===== src/rtl/uart_tx_port.sv =====
// Memory-mapped 8N1 UART transmitter: stores push bytes into a FIFO that the
// frame FSM drains LSB first onto UART_RXD_OUT, back-to-back when bytes are waiting.
module uart_tx_port #(
    parameter int CLK_FREQ   = 100_000_000,
    parameter int BAUD       = 115200,
    parameter int FIFO_DEPTH = 16
) (
    input  logic                               CLK,
    input  logic                               RST,
    input  logic                               write_en,
    input  logic [7:0]                         write_data,
    output logic                               full,
    output logic                               busy,
    output logic                               overflow,
    output logic [$clog2(FIFO_DEPTH+1)-1:0]    fifo_count,
    output logic                               UART_RXD_OUT
);
    localparam int CLKS_PER_BIT = CLK_FREQ / BAUD;
    localparam int CW = (CLKS_PER_BIT > 1) ? $clog2(CLKS_PER_BIT) : 1;
    localparam int PW = $clog2(FIFO_DEPTH);
    localparam int NW = $clog2(FIFO_DEPTH + 1);
    localparam logic [CW-1:0] BIT_END = CW'(CLKS_PER_BIT - 1);

    typedef enum logic [1:0] {S_IDLE, S_START, S_DATA, S_STOP} state_t;

    state_t          state_q, state_d;
    logic [CW-1:0]   baud_q, baud_d;
    logic [2:0]      bit_idx_q, bit_idx_d;
    logic [7:0]      shift_q, shift_d;
    logic            line_q, line_d;
    logic [PW-1:0]   wr_ptr_q, wr_ptr_d;
    logic [PW-1:0]   rd_ptr_q, rd_ptr_d;
    logic [NW-1:0]   count_q, count_d;
    logic            full_q, full_d;
    logic            overflow_q, overflow_d;
    logic [7:0]      fifo_mem [FIFO_DEPTH];

    logic            bit_end;
    logic            push;
    logic            pop;

    assign bit_end = (baud_q == BIT_END);
    // Acceptance uses the registered full flag, so a same-edge pop never rescues a write.
    assign push    = write_en && !full_q;

    always_ff @(posedge CLK) begin
        if (RST) begin
            state_q    <= S_IDLE;
            baud_q     <= '0;
            bit_idx_q  <= '0;
            shift_q    <= '0;
            line_q     <= 1'b1;
            wr_ptr_q   <= '0;
            rd_ptr_q   <= '0;
            count_q    <= '0;
            full_q     <= 1'b0;
            overflow_q <= 1'b0;
        end else begin
            state_q    <= state_d;
            baud_q     <= baud_d;
            bit_idx_q  <= bit_idx_d;
            shift_q    <= shift_d;
            line_q     <= line_d;
            wr_ptr_q   <= wr_ptr_d;
            rd_ptr_q   <= rd_ptr_d;
            count_q    <= count_d;
            full_q     <= full_d;
            overflow_q <= overflow_d;
        end
    end

    always_ff @(posedge CLK) begin
        if (push) begin
            fifo_mem[wr_ptr_q] <= write_data;
        end
    end

    always_comb begin
        state_d = state_q;
        case (state_q)
            S_IDLE:  if (count_q != '0) state_d = S_START;
            S_START: if (bit_end) state_d = S_DATA;
            S_DATA:  if (bit_end && bit_idx_q == 3'd7) state_d = S_STOP;
            S_STOP:  if (bit_end) state_d = (count_q != '0) ? S_START : S_IDLE;
            default: state_d = S_IDLE;
        endcase
    end

    always_comb begin
        pop = (state_q == S_IDLE || (state_q == S_STOP && bit_end)) && (count_q != '0);

        baud_d = (state_q == S_IDLE || bit_end) ? '0 : baud_q + CW'(1);

        bit_idx_d = bit_idx_q;
        if (state_q == S_START) begin
            bit_idx_d = 3'd0;
        end else if (state_q == S_DATA && bit_end) begin
            bit_idx_d = bit_idx_q + 3'd1;
        end

        shift_d = pop ? fifo_mem[rd_ptr_q] : shift_q;

        // The line is registered from the next state so it changes on the same edge as the FSM.
        case (state_d)
            S_START: line_d = 1'b0;
            S_DATA:  line_d = shift_d[bit_idx_d];
            default: line_d = 1'b1;
        endcase

        wr_ptr_d   = wr_ptr_q + PW'(push);
        rd_ptr_d   = rd_ptr_q + PW'(pop);
        count_d    = count_q + NW'(push) - NW'(pop);
        full_d     = (count_d == NW'(FIFO_DEPTH));
        overflow_d = overflow_q | (write_en & full_q);
    end

    assign UART_RXD_OUT = line_q;
    assign full         = full_q;
    assign overflow     = overflow_q;
    assign fifo_count   = count_q;
    assign busy         = (state_q != S_IDLE) || (count_q != '0);

endmodule


===== config.mk =====
export PLATFORM = ihp-sg13g2
export DESIGN_NAME = uart_tx_port
export DESIGN_NICKNAME = d
export VERILOG_FILES = /design/src/rtl/uart_tx_port.sv
export SDC_FILE = /design/constraint.sdc
export NUM_CORES = 1
export LEC_CHECK = 0
export BUFFER_PORTS_ARGS = -buffer_cell sg13g2_buf_2
export CAP_MARGIN = 5
export CELL_PAD_IN_SITES_DETAIL_PLACEMENT = 0
export CELL_PAD_IN_SITES_GLOBAL_PLACEMENT = 2
export CORE_MARGIN = 22
export CORE_UTILIZATION = 40
export CTS_BUF_LIST = sg13g2_buf_8
export DETAILED_ROUTE_END_ITERATION = 8
export GPL_TIMING_DRIVEN = 1
export HOLD_SLACK_MARGIN = 0.05
export MAX_ROUTING_LAYER = Metal4
export PLACE_DENSITY = 0.75
export REMOVE_ABC_BUFFERS = 1
export SYNTH_ARGS = -nofsm -noshare
export SYNTH_HDL_FRONTEND = slang
export SYNTH_SLANG_ARGS = --single-unit

===== constraint.sdc =====
create_clock -name CLK -period 2.5 [get_ports CLK]
set_clock_uncertainty 0.15 [all_clocks]
set_input_delay 0.125 -clock CLK [delete_from_list [all_inputs] [get_ports CLK]]
set_output_delay 0.125 -clock CLK [all_outputs]
set_load 0.01 [all_outputs]

==> summary.txt <==
Detailed routing
  – Routed wl Metal3: 11.23 mm
  – Pre-antenna DRT Iters: 4
  – Metal4 wire length: roughly 91 µm
  – DR DRC count: 0
  – Total number of vias: slightly above 5000
  – Routed Antenna Nets: 0
  – DR WL/cell: 29.37 µm
  – Drt initial violations: 147
  – Via density: 5.861
  – Metal2 wire length: ~14 mm
  – Final WL: 25.55 mm

Placed design
  – Worst slack at placement: roughly 0.54 ns
  – Detailed-placement wirelength estimate: roughly 19 mm
  – Dpl cells: ~800
  – Number of I/O port buffers: 19
  – Gp weighted congestion: roughly 0.58
  – DP Area: around 0.016 mm²

Global routing
  – Initial antenna violation count: 0
  – First-pass GRT wire length: 40.01 mm
  – GRT overflow: 0
  – Vias in the first global route: 5587
  – All-Layer GR Usage: 8.788%
  – Largest net degree at the start of global routing: 17

CTS
  – Clock root buffer master: buf_8
  – Clock tree buffer depth: 3
  – Clk sink count: 167
  – H-tree depth: 5
  – Setup Fix Bufs, Post-CTS: 0
  – CTS tree: built
  – Clk pin slew, worst setup/hold paths: 0.03 ns
  – Worst-Skew Late Latency: roughly 0.30 ns
  – Post-cts resize count: 0
  – Number of CTS-inserted buffers: 49

Synth
  – Seq/Total Area, Yosys: between 50% and 60%
  – Yosys cell types: 39
  – Post-synth top area cell: dfrbpq_1
  – Synth top cells by count: dfrbpq_1, mux2_1, nor2_1, buf_1, mux4_1
  – Warnings, synthesis: 1
  – Synth Flop Type: dfrbpq_1
  – Most frequent cell after synthesis: dfrbpq_1
  – Synth area leaders: dfrbpq_1, mux2_1, mux4_1
  – Yosys top cell area share: a little under three fifths
  – Avg Cell Area, Syn: approximately 24 µm²
  – Mapped cell area: approximately 0.015 mm²
  – Cells after synthesis: slightly above 600
  – Flops & latches, synth: between 150 and 200

Floorplan
  – Initial core utilization: between 40% and 50%
  – Die height: 236.4 µm
  – Die area: 0.05586 mm²
  – I/O pins: 20
  – Die X: 236.4 µm
  – Core box area: roughly 0.036 mm²
  – # Taps: 0
  – Row cnt: 50

Status
  – Status: finished with violations
  – Violated checks: max-fanout violations

Finish
  – Final Net Count: between 800 and 900
  – # diodes: 0
  – Final Core Density: a little under half
  – Register Area: about 0.0082 mm²
  – Non-Filler Instances: 870
  – Fill count: between 2000 and 2500
  – Layout Area Growth over Synthesis: 16.72%
  – Multi-input gate area: roughly 0.0059 mm²
  – Layout cell share with drive strength beyond 1: around a tenth
  – Design area: between 0.015 and 0.02 mm²

Setup path
  – CP max FO: 8
  – R2R depth: 9
  – Reg2reg setup slack: ~0.53 ns
  – R2R Path End: UART_RXD_OUT$_SDFF_PP1_
  – Worst path required time: between 2 and 3 ns
  – Data arrival, critical path: around 2.0 ns
  – Critical path endpoint category: flip-flop
  – CP startpoint kind: flip-flop
  – Reg-to-reg startpoint: rd_ptr_q[2]$_SDFF_PP0_
  – CP Class: reg2reg

Timing
  – RSZ-0062 raised after global routing: false
  – Final Slew Violations: 0
  – Pins over their fanout limit: 1
  – Final min period: between 1.5 and 2 ns
  – Period utilisation layout: between 70% and 80%
  – Slew HR: 82.13%
  – Final setup fails: 0
  – Setup TNS: 0 ns
  – Setup WS post-layout: approximately 0.53 ns
  – Worst Max-Slew Pin Slew: about 0.45 ns
  – Final hold violations: 0
  – Max Fclk: roughly 510 MHz

Min path
  – Worst Hold Class: reg2reg
  – Min-delay src: baud_q[0]$_SDFF_PP0_
  – Worst hold stages: 1
  – Hold Path End: baud_q[0]$_SDFF_PP0_

Pwr
  – Pwr/cell area: 467.4 mW/mm²
  – VDD IR max: 11790 µV
  – Leak Pwr: between 1000 and 1500 nW

Run
  – Max capacitance violation total: 0
-- where the power goes --
part | internal, mW | total, mW | switching, mW
Sequential | 4.19 | 4.36 | 0.171
Combinational | 0.810 | 1.48 | 0.672
Clock | 1.44 | 2.23 | 0.792
-- routing by layer --
layer | GRT usage [%] | part of all wire, % | vias to the layer above
Metal4 | 0 | 0.36 | 0
Metal5 | - | 0 | -
Metal1 | - | - | 2700
Metal2 | 15.77 | 56 | 2369
Metal3 | 10.19 | 44 | 30
-- worst max-delay path by stage --
stage                              endpoint  slack, ns  cells past startpoint              startpoint
finish              UART_RXD_OUT$_SDFF_PP1_       0.53                      9  rd_ptr_q[2]$_SDFF_PP0_
global route        UART_RXD_OUT$_SDFF_PP1_       0.41                      9  rd_ptr_q[2]$_SDFF_PP0_
CTS                 UART_RXD_OUT$_SDFF_PP1_       0.53                      9  rd_ptr_q[2]$_SDFF_PP0_
detailed placement  UART_RXD_OUT$_SDFF_PP1_       0.54                      9  rd_ptr_q[2]$_SDFF_PP0_
global placement    UART_RXD_OUT$_SDFF_PP1_       0.56                      9  rd_ptr_q[2]$_SDFF_PP0_
floorplan           UART_RXD_OUT$_SDFF_PP1_       0.24                      8  rd_ptr_q[2]$_SDFF_PP0_
-- what timing repair did --
action,4_1_cts,5_1_grt
hold endpoints to repair,74,0
endpoints found under the setup margin,0,0
hold buffers,11,0
-- critical path, cell delays in order, from the launching register on --
cell and delay [ns]:
dfrbpq_1 0.33, buf_1 0.34, mux4_1 0.31, a22oi_1 0.12
and2_1 0.12, nor3_1 0.04, a21o_1 0.13, mux4_1 0.18
nor2_1 0.06, o21ai_1 0.06
-- stage by stage --
step / hold WS [ns] / power (mW)
6_report: 0.1616 / 8.075
5_1_grt: 0.1752 / 8.406
4_1_cts: 0.1670 / 8.119
3_5_place_dp: 0.1445 / 5.867
3_3_place_gp: 0.1353 / 5.848
2_1_floorplan: 0.02772 / 5.446
-- state kept, by name (all words and copies together), names as in the netlist --
name          count
bit_idx_q         3
overflow          1
rd_ptr_q          4
baud_q           10
full              1
state_q           2
fifo_count        5
UART_RXD_OUT      1
fifo_mem        128
wr_ptr_q          4
shift_q           8
-- cells by family (layout without fill, tap and decap cells) --
group,after synthesis,after routing,synth area share (%)
mux,170,170,25.57
flops,167,167,55.28
simple gates,144,144,8.680
buf+inv,73,154,5.137
compound gates,47,47,3.222
xor+xnor,21,21,2.060
other cells,1,167,0.04904
-- placed cells by master, fill, tap and decap left out, types with 2 or more instances in the layout --
cell type / n
a21o_1: 2
nand4_1: 6
nor2_2: 4
mux4_1: 35
dfrbpq_1: 167
and2_1: 6
a21oi_1: 13
or3_1: 2
buf_1: 57
nor3_1: 9
buf_2: 22
mux2_1: 134
tiehi: 167
a22oi_1: 9
xor2_1: 9
buf_8: 49
nand2b_1: 12
nand2_1: 15
nor2b_2: 3
nand3_1: 9
xnor2_1: 12
or2_1: 4
dlygate4sd3_1: 11
inv_1: 15
nor2_1: 48
o21ai_1: 18
a221oi_1: 4
nand3b_1: 3
and4_1: 3
nor4_1: 3
nor2b_1: 12
-- layout make-up --
class / count / share of cell area, %
clock buffers: 49 / 6.690
clock inverters: 7 / 0.2206
multi-input cells: 382 / 33.87
tie cells: 167 / 7.016
inverters: 8 / 0.2521
repair buffers: 90 / 4.590
flip-flops and latches: 167 / 47.36
Note: power is estimated with default switching activity, not from simulation.
